**config.mk**
```make
export PLATFORM = asap7
export DESIGN_NAME = i2s_tx_stream
export DESIGN_NICKNAME = d
export VERILOG_FILES = /design/src/rtl/i2s_tx_stream.sv
export SDC_FILE = /design/constraint.sdc
export NUM_CORES = 1
export LEC_CHECK = 0
export BUFFER_PORTS_ARGS = -buffer_cell BUFx3_ASAP7_75t_R
export CAP_MARGIN = 5
export CORE_AREA = 1 1 11.3 11.5
export CORNER = BC
export DETAILED_ROUTE_END_ITERATION = 12
export DIE_AREA = 0 0 12.3 12.5
export GPL_TIMING_DRIVEN = 1
export PLACE_DENSITY = 0.79
export SLEW_MARGIN = 25
export SYNTH_ARGS = -nofsm -noshare
export SYNTH_HDL_FRONTEND = slang
export SYNTH_SLANG_ARGS = --single-unit
export TNS_END_PERCENT = 10
```
**constraint.sdc**
```tcl
# times in ps, capacitances in fF
create_clock -name clk -period 210 [get_ports clk]
set_input_delay 10.5 -clock clk [delete_from_list [all_inputs] [get_ports clk]]
set_output_delay 10.5 -clock clk [all_outputs]
set_load 5 [all_outputs]
```
**src/rtl/i2s_tx_stream.sv**
```systemverilog
// i2s_tx_stream: stereo I2S / left-justified serial transmitter for external
// audio DACs. A one-deep holding buffer takes L/R pairs over valid/ready, an
// integer divider derives BCK from clk, and each frame load latches the pair
// for serialisation MSB first. frame_strobe/underrun report every load.
module i2s_tx_stream #(
  parameter int unsigned SAMPLE_W = 16,
  parameter int unsigned SLOT_W   = 32,
  parameter int unsigned CLK_DIV  = 4,
  parameter int unsigned FORMAT   = 0
) (
  input  logic                clk,
  input  logic                reset_n,
  input  logic                s_valid,
  output logic                s_ready,
  input  logic [SAMPLE_W-1:0] s_left,
  input  logic [SAMPLE_W-1:0] s_right,
  input  logic                mute,
  output logic                bck,
  output logic                lrck,
  output logic                din,
  output logic                frame_strobe,
  output logic                underrun
);

  if (SAMPLE_W < 8 || SAMPLE_W > 32 || SLOT_W < SAMPLE_W || SLOT_W > 32 ||
      CLK_DIV < 1 || FORMAT > 1) begin : g_bad_params
    $error("i2s_tx_stream: illegal parameter combination");
  end

  localparam int unsigned DIV_W = (CLK_DIV > 1) ? $clog2(CLK_DIV) : 1;
  localparam int unsigned B_W   = $clog2(2 * SLOT_W);

  localparam logic [DIV_W-1:0] DIV_LAST = DIV_W'(CLK_DIV - 1);
  localparam logic [B_W-1:0]   B_LAST   = B_W'(2 * SLOT_W - 1);
  localparam logic [B_W-1:0]   SLOT_B   = B_W'(SLOT_W);
  localparam logic [B_W-1:0]   LOAD_B   = (FORMAT != 0) ? B_LAST : '0;

  logic [DIV_W-1:0]    div_q, div_d;
  logic                bck_q, bck_d;
  logic [B_W-1:0]      b_q, b_d;
  logic                lrck_q, lrck_d;
  logic                din_q, din_d;
  logic                started_q, started_d;
  logic                buf_full_q, buf_full_d;
  logic                s_ready_q, s_ready_d;
  logic [SAMPLE_W-1:0] buf_l_q, buf_l_d, buf_r_q, buf_r_d;
  logic [SAMPLE_W-1:0] fr_l_q, fr_l_d, fr_r_q, fr_r_d;
  logic                strobe_q, strobe_d;
  logic                underrun_q, underrun_d;

  logic                toggle, rise, fall, load, accept, consume;
  logic [B_W-1:0]      b_next, p, k;
  logic                ch_r;
  logic [SAMPLE_W-1:0] word, shifted;

  // Next-state: divider, bit counter, serialiser, holding buffer, frame load.
  always_comb begin
    toggle  = (div_q == DIV_LAST);
    rise    = toggle & ~bck_q;
    fall    = toggle & bck_q;
    load    = rise & (b_q == LOAD_B);
    accept  = s_valid & s_ready_q;
    // A load before the first BCK falling edge after reset never consumes the
    // buffer, so the first frame after reset is always silent.
    consume = load & buf_full_q & started_q;

    div_d     = toggle ? '0 : div_q + 1'b1;
    bck_d     = bck_q ^ toggle;
    b_next    = (b_q == B_LAST) ? '0 : b_q + 1'b1;
    b_d       = fall ? b_next : b_q;
    started_d = started_q | fall;

    p       = (FORMAT != 0) ? b_next : ((b_next == '0) ? B_LAST : b_next - 1'b1);
    ch_r    = (p >= SLOT_B);
    k       = ch_r ? p - SLOT_B : p;
    word    = ch_r ? fr_r_q : fr_l_q;
    // Bits beyond SAMPLE_W shift out, giving the zero-padded slot tail.
    shifted = word << k;
    lrck_d  = fall ? (b_next >= SLOT_B) : lrck_q;
    din_d   = fall ? shifted[SAMPLE_W-1] : din_q;

    buf_full_d = buf_full_q;
    buf_l_d    = buf_l_q;
    buf_r_d    = buf_r_q;
    if (consume) buf_full_d = 1'b0;
    if (accept) begin
      buf_full_d = 1'b1;
      buf_l_d    = s_left;
      buf_r_d    = s_right;
    end
    s_ready_d = ~buf_full_d;

    fr_l_d = fr_l_q;
    fr_r_d = fr_r_q;
    if (load) begin
      fr_l_d = (consume & ~mute) ? buf_l_q : '0;
      fr_r_d = (consume & ~mute) ? buf_r_q : '0;
    end
    strobe_d   = load;
    underrun_d = load & ~consume;
  end

  // State registers, all cleared asynchronously.
  always_ff @(posedge clk or negedge reset_n) begin
    if (!reset_n) begin
      div_q      <= '0;
      bck_q      <= 1'b0;
      b_q        <= '0;
      lrck_q     <= 1'b0;
      din_q      <= 1'b0;
      started_q  <= 1'b0;
      buf_full_q <= 1'b0;
      s_ready_q  <= 1'b0;
      buf_l_q    <= '0;
      buf_r_q    <= '0;
      fr_l_q     <= '0;
      fr_r_q     <= '0;
      strobe_q   <= 1'b0;
      underrun_q <= 1'b0;
    end else begin
      div_q      <= div_d;
      bck_q      <= bck_d;
      b_q        <= b_d;
      lrck_q     <= lrck_d;
      din_q      <= din_d;
      started_q  <= started_d;
      buf_full_q <= buf_full_d;
      s_ready_q  <= s_ready_d;
      buf_l_q    <= buf_l_d;
      buf_r_q    <= buf_r_d;
      fr_l_q     <= fr_l_d;
      fr_r_q     <= fr_r_d;
      strobe_q   <= strobe_d;
      underrun_q <= underrun_d;
    end
  end

  assign s_ready      = s_ready_q;
  assign bck          = bck_q;
  assign lrck         = lrck_q;
  assign din          = din_q;
  assign frame_strobe = strobe_q;
  assign underrun     = underrun_q;

endmodule

```
==> insert_results.sql, run 1 <==
INSERT INTO impl_metrics (metric_group, metric, value, unit) VALUES
('place', 'placedInstanceArea', '60.0', 'sq um'),
('power', 'internal_power', '0.000567', 'W'),
('timing', 'grt_setup_unrepaired', 'yes', ''),
('logic_synthesis', 'synthFlopType', 'DFFASRHQNx1_ASAP7_75t_R', ''),
('clock_network', 'worst_skew_pair.late_latency', '49', 'ps'),
('global_route', 'first_pass_grt_wire_length', '1650', 'microns'),
('timing', 'achievable_freq', '4810', 'MHz'),
('global_route', 'grt_max_degree', '50', ''),
('place', 'gp_congestion', '0.571', ''),
('global_route', 'grt.overflow.total', '0', ''),
('worst_setup_path', 'timing.critical_path.to_type', 'flop', ''),
('global_route', 'global_route.usage.m3', '18.1', '%'),
('run_status', 'result_of_the_run', 'finished clean', ''),
('place', 'dpl_worst_slack', '13.3', 'ps'),
('finish', 'mostFrequentLayoutCells', 'BUFx2_ASAP7_75t_R, DFFASRHQNx1_ASAP7_75t_R, TIEHIx1_ASAP7_75t_R', ''),
('finish', 'mostFrequentLayoutCell', 'BUFx2_ASAP7_75t_R', ''),
('worst_setup_path', 'cp.arrival', '242', 'ps'),
('timing', 'max_slew.worst_pin.slew', '166', 'ps'),
('drt', 'drt-wirelength-per-cell', '1.63', 'microns'),
('clock_network', 'clock-sinks', '79', ''),
('finish', 'summed_area_of_non_filler_cells_in_the_final_layout', '69.3', 'sq um'),
('logic_synthesis', 'ys_seq_area_share', '58.5', '%'),
('timing', 'slew_viol_final', '0', ''),
('min_path', 'tightest_hold_check_type', 'in -> async', ''),
('timing', 'report.final.setup_viol', '0', ''),
('timing', 'layout_setup_ws', '2.26', 'ps'),
('power', 'power.sequential.fraction', '47.4', '%'),
('power', 'clockPowerShare', '43.3', '%'),
('logic_synthesis', 'netlist_instances', '289', ''),
('floorplanning', 'std_cell_rows', '38', ''),
('floorplanning', 'die_area', '154', 'sq um'),
('floorplanning', 'io-pin-count', '42', ''),
('worst_setup_path', 'critPathMaxStageDelay', '48', 'ps'),
('floorplanning', 'fp.dieW', '12.3', 'microns'),
('drt', 'number_of_detailed_routing_iterations_run_before_antenna_repair', '4', ''),
('worst_setup_path', 'path_cells', 'AND4x1 -> AND5x1 -> INVx2 -> OR4x1 -> BUFx10 -> OAI22x1', ''),
('power', 'power.switching', '0.000249', 'W'),
('drt', 'viasPerCell', '6.05', ''),
('power', 'power.share.switching', '30.6', '%'),
('drt', 'route.detailed.drc', '0', ''),
('finish', 'area_delta_synth_final', '35.4', '%'),
('timing', 'finalClockSkew', '4.67', 'ps'),
('place', 'place.detailed.hpwl', '621', 'microns'),
('logic_synthesis', 'synth_async_sr_flop_share', '100', '%'),
('worst_setup_path', 'r2r-start', 'b_q[2]', ''),
('floorplanning', 'coreArea', '105', 'sq um'),
('global_route', 'first_global_vias', '3578', ''),
('global_route', 'global_route.usage.m4', '2.41', '%'),
('worst_setup_path', 'worst-path-buf-inv', '2', ''),
('worst_setup_path', 'timing.critical_path.slowest_stage_cell', 'DFFASRHQNx1_ASAP7_75t_R', ''),
('clock_network', 'tritoncts', 'done', ''),
('clock_network', 'cts.reportedPaths.clkPinSlew', '31', 'ps'),
('global_route', 'grt_most_used_layer', 'M3', ''),
('timing', 'holdWs', '5.09', 'ps'),
('worst_setup_path', 'worst-setup-path-type', 'reg -> reg', ''),
('logic_synthesis', 'synth.avg_cell_area', '0.177', 'sq um'),
('global_route', 'grt_util_all_layers', '8.43', '%'),
('power', 'power.ir.vdd_worst', '4450', 'uV'),
('drt', 'antenna_violating_nets_post_route', '0', ''),
('clock_network', 'clock_buffers_created_by_tritoncts', '9', ''),
('timing', 'max_slew_margin', '48.2', '%'),
('logic_synthesis', 'synth.yosys.warnings', '1', ''),
('clock_network', 'clk_root_buf', 'BUFx2_ASAP7_75t_R', ''),
('power', 'p_leak', '37.6', 'nW'),
('drt', 'routed_wirelength', '982', 'microns'),
('place', 'io_buffers', '41', ''),
('logic_synthesis', 'yosys_register_bits', '79', ''),
('worst_setup_path', 'reg2reg_setup_slack', '2', 'ps'),
('finish', 'n_antenna_cell', '0', ''),
('timing', 'finalHoldViolations', '0', ''),
('power', 'share_comb_of_total_power', '9.3', '%');
cells in the mapped netlist, types with 2 or more instances:
cell type / number / share of area [%]
BUFx6f_ASAP7_75t_R: 4 / 1.1
OA211x2_ASAP7_75t_R: 11 / 2.5
NAND2x1_ASAP7_75t_R: 16 / 2.7
XNOR2x2_ASAP7_75t_R: 5 / 1.6
OR4x1_ASAP7_75t_R: 2 / 0.40
DFFASRHQNx1_ASAP7_75t_R: 79 / 59
NOR2x1_ASAP7_75t_R: 34 / 5.8
AND2x2_ASAP7_75t_R: 6 / 1.0
BUFx2_ASAP7_75t_R: 12 / 1.7
OR2x2_ASAP7_75t_R: 4 / 0.68
OA21x2_ASAP7_75t_R: 2 / 0.40
XOR2x2_ASAP7_75t_R: 2 / 0.63
INVx1_ASAP7_75t_R: 20 / 1.7
AND4x1_ASAP7_75t_R: 4 / 0.80
BUFx12f_ASAP7_75t_R: 3 / 1.5
OAI22x1_ASAP7_75t_R: 33 / 9.4
AO21x1_ASAP7_75t_R: 37 / 6.3
OR3x1_ASAP7_75t_R: 6 / 1.0
power groups by stage:
stage	Sequential (W)	Clock (W)	Combinational, W
after CTS	0.000387	0.000354	0.0000724
after detailed placement	0.000400	0	0.0000447
after global placement	0.000400	0	0.0000444
final	0.000387	0.000354	0.0000756
after global routing	0.000387	0.000376	0.0000795
after floorplan	0.000400	0	0.0000130
per-stage QoR:
step                      utilization, %  setup TNS, ps  std cells
after floorplan                        -          -88.8        367
after global placement              57.0              0        482
after detailed placement            57.0              0        482
after CTS                           65.5              0        599
after global routing                65.8         -0.142        603
final                               65.8              0        603
sequential cells by signal (all words and copies together) (netlist names):
| name | flops |
|---|---|
| fr_l_q | 16 |
| underrun | 1 |
| buf_l_q | 16 |
| started_q | 1 |
| fr_r_q | 16 |
| din | 1 |
| buf_full_q | 1 |
| div_q | 2 |
| bck | 1 |
| buf_r_q | 16 |
| s_ready | 1 |
| frame_strobe | 1 |
| b_q | 6 |
final cells by class:
class | instances | area, sq um
Fill cell | 508 | 36.0
Sequential cell | 79 | 29.9
Multi-Input combinational cell | 169 | 18.0
Timing Repair Buffer | 163 | 13.2
Tie cell | 79 | 3.46
Tap cell | 76 | 2.22
Clock buffer | 11 | 1.12
Inverter | 21 | 0.933
Clock inverter | 5 | 0.467
how the worst max path moves through the flow:
| stage | startpoint | endpoint | slack, ps | cells after the start |
|---|---|---|---|---|
| 6_report | b_q[2] | fr_r_q[4] | 2 | 6 |
| 3_5_place_dp | div_q[1] | fr_r_q[2] | 13 | 6 |
| 5_1_grt | b_q[1] | fr_r_q[6] | -0.1 | 6 |
| 3_3_place_gp | div_q[1] | fr_r_q[8] | 17 | 6 |
| 2_1_floorplan | b_q[1] | fr_l_q[0] | -3 | 9 |
| 4_1_cts | div_q[1] | fr_r_q[2] | 7 | 6 |
logic make-up after synthesis:
group | Yosys count | synth area share (%)
XOR/XNOR | 7 | 2.19
flip-flops | 79 | 58.5
buffers and inverters | 40 | 6.21
other | 1 | 0.0855
AO/OA/AOI/OAI | 87 | 19.9
AND/OR/NAND/NOR | 75 | 13.1
worst min-delay path: stages:
cell and delay, ps:
BUFx2_ASAP7_75t_R 10, BUFx2_ASAP7_75t_R 11, BUFx2_ASAP7_75t_R 11, BUFx3_ASAP7_75t_R 13, BUFx6f_ASAP7_75t_R 23
timing repair:
item | in CTS | in global routing
resized for setup | 0 | 1
setup endpoints to repair | 0 | 10
setup buffers | 0 | 1
hold buffers | 101 | 3
endpoints found under the hold margin | 83 | 34
layer usage:
metal | vias to the layer above | routed length (microns)
M6 | 0 | 0
M4 | 34 | 85
M7 | - | 0
M1 | 1376 | -
M5 | 0 | 40
M2 | 2035 | 337
M3 | 204 | 519
No activity file was read; power rests on OpenSTA's default activity.
==> inputs of run 2 (changes only) <==
PLACE_DENSITY = 0.77   (was 0.79)
SETUP_SLACK_MARGIN = 15.0   (was unset)
clock period = 200 ps   (was 210 ps; I/O delays follow)
==> run 2 against run 1 <==
  * Final cell count shrank 0.17%
  * Maximum frequency up 5.8%
  * Routed wire length grew 0.10%
==> insert_results.sql, run 2 (synthesized netlist as in run 1, its figures left out) <==
INSERT INTO impl_metrics (metric_group, metric, value, unit) VALUES
('run_status', 'result_of_the_run', 'finished clean', ''),
('global_route', 'first_pass_grt_wire_length', '1620', 'microns'),
('clock_network', 'cts.reportedPaths.clkPinSlew', '28', 'ps'),
('timing', 'finalClockSkew', '4.41', 'ps'),
('floorplanning', 'std_cell_rows', '38', ''),
('timing', 'slew_viol_final', '0', ''),
('global_route', 'first_global_vias', '3526', ''),
('drt', 'antenna_violating_nets_post_route', '0', ''),
('power', 'p_leak', '37.9', 'nW'),
('min_path', 'timing.hold.worst_path_depth', '4', ''),
('floorplanning', 'coreArea', '105', 'sq um'),
('global_route', 'grt.overflow.total', '0', ''),
('power', 'power.switching', '0.000234', 'W'),
('worst_setup_path', 'path_max_fanout', '17', ''),
('power', 'power.ir.vdd_worst', '4460', 'uV'),
('clock_network', 'clk_root_buf', 'BUFx2_ASAP7_75t_R', ''),
('drt', 'viasPerCell', '6.08', ''),
('finish', 'mostFrequentLayoutCell', 'BUFx2_ASAP7_75t_R', ''),
('place', 'dpl_worst_slack', '6.48', 'ps'),
('flow_run', 'cap_violations', '0', ''),
('finish', 'final-seq-area', '29.9', 'sq um'),
('floorplanning', 'die_area', '154', 'sq um'),
('finish', 'drive_above_1_share', '40.1', '%'),
('finish', 'area_delta_synth_final', '35.8', '%'),
('global_route', 'grt_util_all_layers', '8.27', '%'),
('finish', 'n_antenna_cell', '0', ''),
('timing', 'finalHoldViolations', '0', ''),
('drt', 'routed_wirelength', '983', 'microns'),
('timing', 'report.final.setup_viol', '0', ''),
('floorplanning', 'io-pin-count', '42', ''),
('finish', 'final_nets', '558', ''),
('floorplanning', 'start_util', '48.6', '%'),
('floorplanning', 'dieHeight', '12.5', 'microns'),
('drt', 'drt-wirelength-per-cell', '1.63', 'microns'),
('clock_network', 'clock-sinks', '79', ''),
('drt', 'route.detailed.drc', '0', ''),
('worst_setup_path', 'worst_r2r_path_depth', '6', ''),
('place', 'io_buffers', '41', ''),
('timing', 'timing.setup.tns', '0', 'ps'),
('power', 'share_comb_of_total_power', '9.3', '%'),
('clock_network', 'worst_skew_pair.late_latency', '48', 'ps'),
('power', 'internal_power', '0.000608', 'W'),
('drt', 'dr_total_vias', '3662', ''),
('power', 'power.share.switching', '27.8', '%'),
('worst_setup_path', 'worst-setup-path-type', 'reg -> reg', ''),
('timing', 'holdWs', '3.39', 'ps'),
('finish', 'mostFrequentLayoutCells', 'BUFx2_ASAP7_75t_R, DFFASRHQNx1_ASAP7_75t_R, TIEHIx1_ASAP7_75t_R', ''),
('worst_setup_path', 'r2r-start', 'b_q[3]', ''),
('floorplanning', 'fp.dieW', '12.3', 'microns'),
('worst_setup_path', 'crit_path_start_kind', 'flop', ''),
('clock_network', 'clock_buffers_created_by_tritoncts', '9', ''),
('min_path', 'min_from', 'mute', ''),
('power', 'fin_total_pwr', '0.000842', 'W'),
('worst_setup_path', 'cp.required', '233', 'ps'),
('drt', 'number_of_detailed_routing_iterations_run_before_antenna_repair', '4', ''),
('power', 'clockPowerShare', '42.4', '%'),
('worst_setup_path', 'timing.critical_path.to_type', 'flop', ''),
('finish', 'multi_input_comb_area', '18.2', 'sq um'),
('timing', 'achievable_freq', '5090', 'MHz'),
('timing', 'max_slew_margin', '66.4', '%'),
('timing', 'final_min_period_over_clock_period', '98.1', '%'),
('place', 'place.detailed.hpwl', '617', 'microns'),
('timing', 'layout_min_cycle_time', '196', 'ps'),
('clock_network', 'clock_tree.buffer_depth', '2', ''),
('timing', 'layout_setup_ws', '3.72', 'ps'),
('timing', 'grt_setup_unrepaired', 'yes', ''),
('worst_setup_path', 'cp.arrival', '230', 'ps'),
('power', 'power.sequential.fraction', '48.2', '%'),
('clock_network', 'ctsHtreeMaxLevel', '3', ''),
('finish', 'num-fill-cells', '500', ''),
('finish', 'summed_area_of_non_filler_cells_in_the_final_layout', '69.5', 'sq um'),
('timing', 'max_slew.worst_pin.slew', '107', 'ps'),
('worst_setup_path', 'worstSetupStartpoint', 'b_q[3]', ''),
('min_path', 'tightest_hold_check_type', 'in -> reg', ''),
('place', 'gp_congestion', '0.578', ''),
('place', 'placedInstanceArea', '60.2', 'sq um'),
('global_route', 'grt_max_degree', '48', ''),
('clock_network', 'tritoncts', 'done', ''),
('power', 'powerDensity', '12100', 'nW/um^2'),
('drt', 'drt-initial-drc-count', '64', '');
-- run 2: cell types whose count changed in the layout (fill, tap and decap cells not counted) --
cell / before / now
AND2x4_ASAP7_75t_R: 0 / 1
BUFx8_ASAP7_75t_R: 0 / 2
INVx3_ASAP7_75t_R: 1 / 2
AND5x1_ASAP7_75t_R: 1 / 0
AND5x2_ASAP7_75t_R: 0 / 1
INVx5_ASAP7_75t_R: 3 / 0
INVx4_ASAP7_75t_R: 1 / 0
AND2x2_ASAP7_75t_R: 6 / 5
BUFx3_ASAP7_75t_R: 53 / 55
BUFx6f_ASAP7_75t_R: 5 / 4
BUFx2_ASAP7_75t_R: 113 / 112
-- run 2: power by group through the flow --
stage          Combinational, W  Clock (W)  Sequential, W
2_1_floorplan         0.0000137          0       0.000420
3_3_place_gp          0.0000467          0       0.000420
3_5_place_dp          0.0000471          0       0.000420
4_1_cts               0.0000768   0.000361       0.000406
5_1_grt               0.0000829   0.000379       0.000406
6_report              0.0000787   0.000357       0.000406
-- run 2: critical path, stage by stage, from the launching register on --
cell and delay, ps:
DFFASRHQNx1_ASAP7_75t_R 46, AND4x1_ASAP7_75t_R 25, AND5x2_ASAP7_75t_R 33, INVx2_ASAP7_75t_R 6, OR4x1_ASAP7_75t_R 30, BUFx6f_ASAP7_75t_R 23
OAI22x1_ASAP7_75t_R 14
-- run 2: timing repair --
| item | in CTS | in global routing |
|---|---|---|
| endpoints found under the hold margin | 66 | 0 |
| pin swaps | 0 | 20 |
| endpoints found under the setup margin | 36 | 38 |
| gates cloned | 0 | 0 |
| resized for setup | 0 | 4 |
| hold buffers | 102 | 0 |
| setup buffers | 1 | 0 |
-- run 2: metal layers --
layer	track usage [%]	wire length (microns)
M2	17.3	348
M3	17.8	531
M4	2.15	64
M5	3.16	38
M6	0	0
M7	0	0
-- run 2: metrics by stage --
| stage | util [%] | cells |
|---|---|---|
| detailed placement | 57.1 | 484 |
| finish | 66.0 | 602 |
| floorplan | - | 367 |
| global route | 66.0 | 602 |
| CTS | 65.7 | 602 |
| global placement | 57.1 | 484 |
-- run 2: final timing paths --
kind | end | slack, ps
min in group asynchronous | buf_l_q[5] | 5
min reg2reg | fr_r_q[15] | 37
max | fr_r_q[3] | 4
max in group asynchronous | din | 147
max reg2reg | fr_r_q[3] | 4
min | fr_l_q[5] | 3
-- run 2: area by class of cell --
cell class / count / area share, %
Clock inverter: 2 / 0.210
Inverter: 21 / 1.34
Timing Repair Buffer: 163 / 19.0
Tie cell: 79 / 4.97
Sequential cell: 79 / 43.1
Clock buffer: 13 / 1.97
Multi-Input combinational cell: 169 / 26.2
Tap cell: 76 / 3.19
==> inputs of run 3 (changes only) <==
SKIP_LAST_GASP = 1   (was unset)
clock period = 210 ps   (was 200 ps; I/O delays follow)
==> run 3 against run 2 <==
  * Via count fell by 0.11%
  * Utilization rose by 0.46 points
  * Clock-buffer cell count rose by 1
  * Routed wire length fell by 1.1%
  * Non-clock buffer count rose by 5
  * Register-to-register slack improved by 8 ps
  * Highest routed layer unchanged
  * Largest power group unchanged
==> insert_results.sql, run 3 (synthesized netlist as in run 1, its figures left out) <==
INSERT INTO impl_metrics (metric_group, metric, value, unit) VALUES
('worst_setup_path', 'crit_path_start_kind', 'flop', ''),
('worst_setup_path', 'worst-setup-path-type', 'reg -> reg', ''),
('clock_network', 'clock-sinks', '79', ''),
('timing', 'final_min_period_over_clock_period', '94.4', '%'),
('finish', 'mostFrequentLayoutCell', 'BUFx2_ASAP7_75t_R', ''),
('timing', 'achievable_freq', '5050', 'MHz'),
('floorplanning', 'die_area', '154', 'sq um'),
('timing', 'max_slew.worst_pin.slew', '108', 'ps'),
('clock_network', 'clk_root_buf', 'BUFx2_ASAP7_75t_R', ''),
('finish', 'drive_above_1_share', '41.0', '%'),
('worst_setup_path', 'path_max_fanout', '11', ''),
('timing', 'holdWs', '4.25', 'ps'),
('min_path', 'timing.hold.worst_path_depth', '5', ''),
('place', 'gp_congestion', '0.563', ''),
('min_path', 'min_from', 's_valid', ''),
('place', 'post-place-cells', '481', ''),
('min_path', 'whs_endpoint', 'buf_full_q', ''),
('drt', 'dr_total_vias', '3658', ''),
('timing', 'grt_setup_unrepaired', 'yes', ''),
('floorplanning', 'fp.dieW', '12.3', 'microns'),
('place', 'io_buffers', '41', ''),
('worst_setup_path', 'timing.critical_path.slowest_stage_cell', 'DFFASRHQNx1_ASAP7_75t_R', ''),
('floorplanning', 'io-pin-count', '42', ''),
('floorplanning', 'std_cell_rows', '38', ''),
('power', 'power.ir.vdd_worst', '4150', 'uV'),
('timing', 'max_slew_margin', '66.1', '%'),
('finish', 'final_nets', '563', ''),
('worst_setup_path', 'path_cells', 'INVx1 -> OA211x2 -> OR3x1 -> AND3x1 -> AO211x2 -> AO32x1', ''),
('place', 'place.detailed.hpwl', '622', 'microns'),
('drt', 'antenna_violating_nets_post_route', '0', ''),
('worst_setup_path', 'worst-path-buf-inv', '1', ''),
('drt', 'routed_wirelength', '972', 'microns'),
('worst_setup_path', 'cp.arrival', '242', 'ps'),
('timing', 'finalClockSkew', '3.87', 'ps'),
('min_path', 'tightest_hold_check_type', 'in -> reg', ''),
('floorplanning', 'coreArea', '105', 'sq um'),
('floorplanning', 'start_util', '48.6', '%'),
('finish', 'utilization', '66.5', '%'),
('finish', 'mostFrequentLayoutCells', 'BUFx2_ASAP7_75t_R, DFFASRHQNx1_ASAP7_75t_R, TIEHIx1_ASAP7_75t_R', ''),
('clock_network', 'clock_buffers_created_by_tritoncts', '9', ''),
('run_status', 'result_of_the_run', 'finished clean', ''),
('timing', 'finalHoldViolations', '0', ''),
('worst_setup_path', 'critPathMaxStageDelay', '48', 'ps'),
('worst_setup_path', 'r2r-start', 'b_q[5]', ''),
('worst_setup_path', 'cp.required', '253', 'ps'),
('timing', 'timing.setup.tns', '0', 'ps'),
('power', 'powerDensity', '11400', 'nW/um^2'),
('clock_network', 'clock_tree.buffer_depth', '2', ''),
('worst_setup_path', 'reg2reg_setup_slack', '12', 'ps'),
('flow_run', 'cap_violations', '0', ''),
('finish', 'final_instance_count_without_filler_cells', '608', ''),
('drt', 'routedLengthm2', '343', 'microns'),
('timing', 'slew_viol_final', '0', ''),
('drt', 'drt-wirelength-per-cell', '1.60', 'microns'),
('global_route', 'grt_util_all_layers', '8.39', '%'),
('power', 'p_leak', '38.7', 'nW'),
('global_route', 'grt.overflow.total', '0', ''),
('global_route', 'grt_max_degree', '48', ''),
('clock_network', 'cts.reportedPaths.clkPinSlew', '26', 'ps'),
('worst_setup_path', 'worst_r2r_path_depth', '6', ''),
('drt', 'detailroute.wirelength.m3', '507', 'microns'),
('timing', 'report.final.setup_viol', '0', ''),
('clock_network', 'ctsHtreeMaxLevel', '3', ''),
('drt', 'drt-initial-drc-count', '91', ''),
('timing', 'layout_min_cycle_time', '198', 'ps'),
('drt', 'viasPerCell', '6.02', ''),
('drt', 'number_of_detailed_routing_iterations_run_before_antenna_repair', '4', ''),
('worst_setup_path', 'timing.critical_path.to_type', 'flop', ''),
('floorplanning', 'dieHeight', '12.5', 'microns'),
('clock_network', 'tritoncts', 'done', ''),
('finish', 'area_delta_synth_final', '36.8', '%'),
('global_route', 'first_global_vias', '3545', ''),
('finish', 'n_antenna_cell', '0', ''),
('clock_network', 'worst_skew_pair.late_latency', '47', 'ps'),
('drt', 'route.detailed.drc', '0', ''),
('drt', 'm4_routed_wl', '84', 'microns'),
('worst_setup_path', 'r2r-end', 'din', ''),
('global_route', 'first_pass_grt_wire_length', '1650', 'microns'),
('worst_setup_path', 'worst_path_dominant_cell_family', 'compound AO/OA/AOI/OAI gates', '');
-- run 3: cell type report --
cell class,instances,area (sq um)
Clock buffer,14,1.39
Clock inverter,2,0.146
Fill cell,487,35.3
Inverter,21,0.933
Multi-Input combinational cell,169,18.2
Sequential cell,79,29.9
Tap cell,76,2.22
Tie cell,79,3.46
Timing Repair Buffer,168,13.7
-- run 3: what timing repair did --
item                                   in CTS  in global routing
endpoints found under the hold margin      66                 17
setup endpoints to repair                  31                 34
gates resized for setup                    12                  0
pin swaps                                   4                  1
hold buffers                              101                  2
setup buffers                               5                  0
cloned                                      3                  0
-- run 3: per-layer routing --
metal	track usage [%]	up-vias	part of all wire, %
M1	-	1386	-
M2	18.3	2015	35
M3	17.5	224	52
M4	2.36	33	8.6
M5	2.92	0	3.7
M6	0	0	0
M7	0	-	0
-- run 3: how the worst max path moves through the flow --
stage | cells after the start | slack [ps] | to | start
after detailed placement | 6 | 11 | fr_l_q[4] | div_q[1]
after CTS | 6 | 13 | fr_l_q[4] | b_q[0]
after global placement | 7 | 16 | din | b_q[1]
after global routing | 7 | 9 | din | b_q[1]
after floorplan | 9 | -3 | fr_l_q[0] | b_q[1]
final | 6 | 12 | din | b_q[5]
-- run 3: worst register-to-register path: stages (launching register included) --
cell	delay (ps)
DFFASRHQNx1_ASAP7_75t_R	48
INVx1_ASAP7_75t_R	31
OA211x2_ASAP7_75t_R	43
OR3x1_ASAP7_75t_R	21
AND3x1_ASAP7_75t_R	13
AO211x2_ASAP7_75t_R	17
AO32x1_ASAP7_75t_R	22
-- run 3: where the power goes --
part	switching (W)	internal, W
clock	0.000188	0.000149
combinational	0.0000364	0.0000389
sequential	0	0.000387
-- run 3: per-stage QoR --
step	instance area, sq um	worst slack [ps]	total power, W
after global routing	70.0	9.21	0.000823
after CTS	69.9	13.1	0.000797
after floorplan	54.6	-2.97	0.000413
final	70.0	11.8	0.000799
after global placement	59.9	15.9	0.000444
after detailed placement	59.9	10.8	0.000444
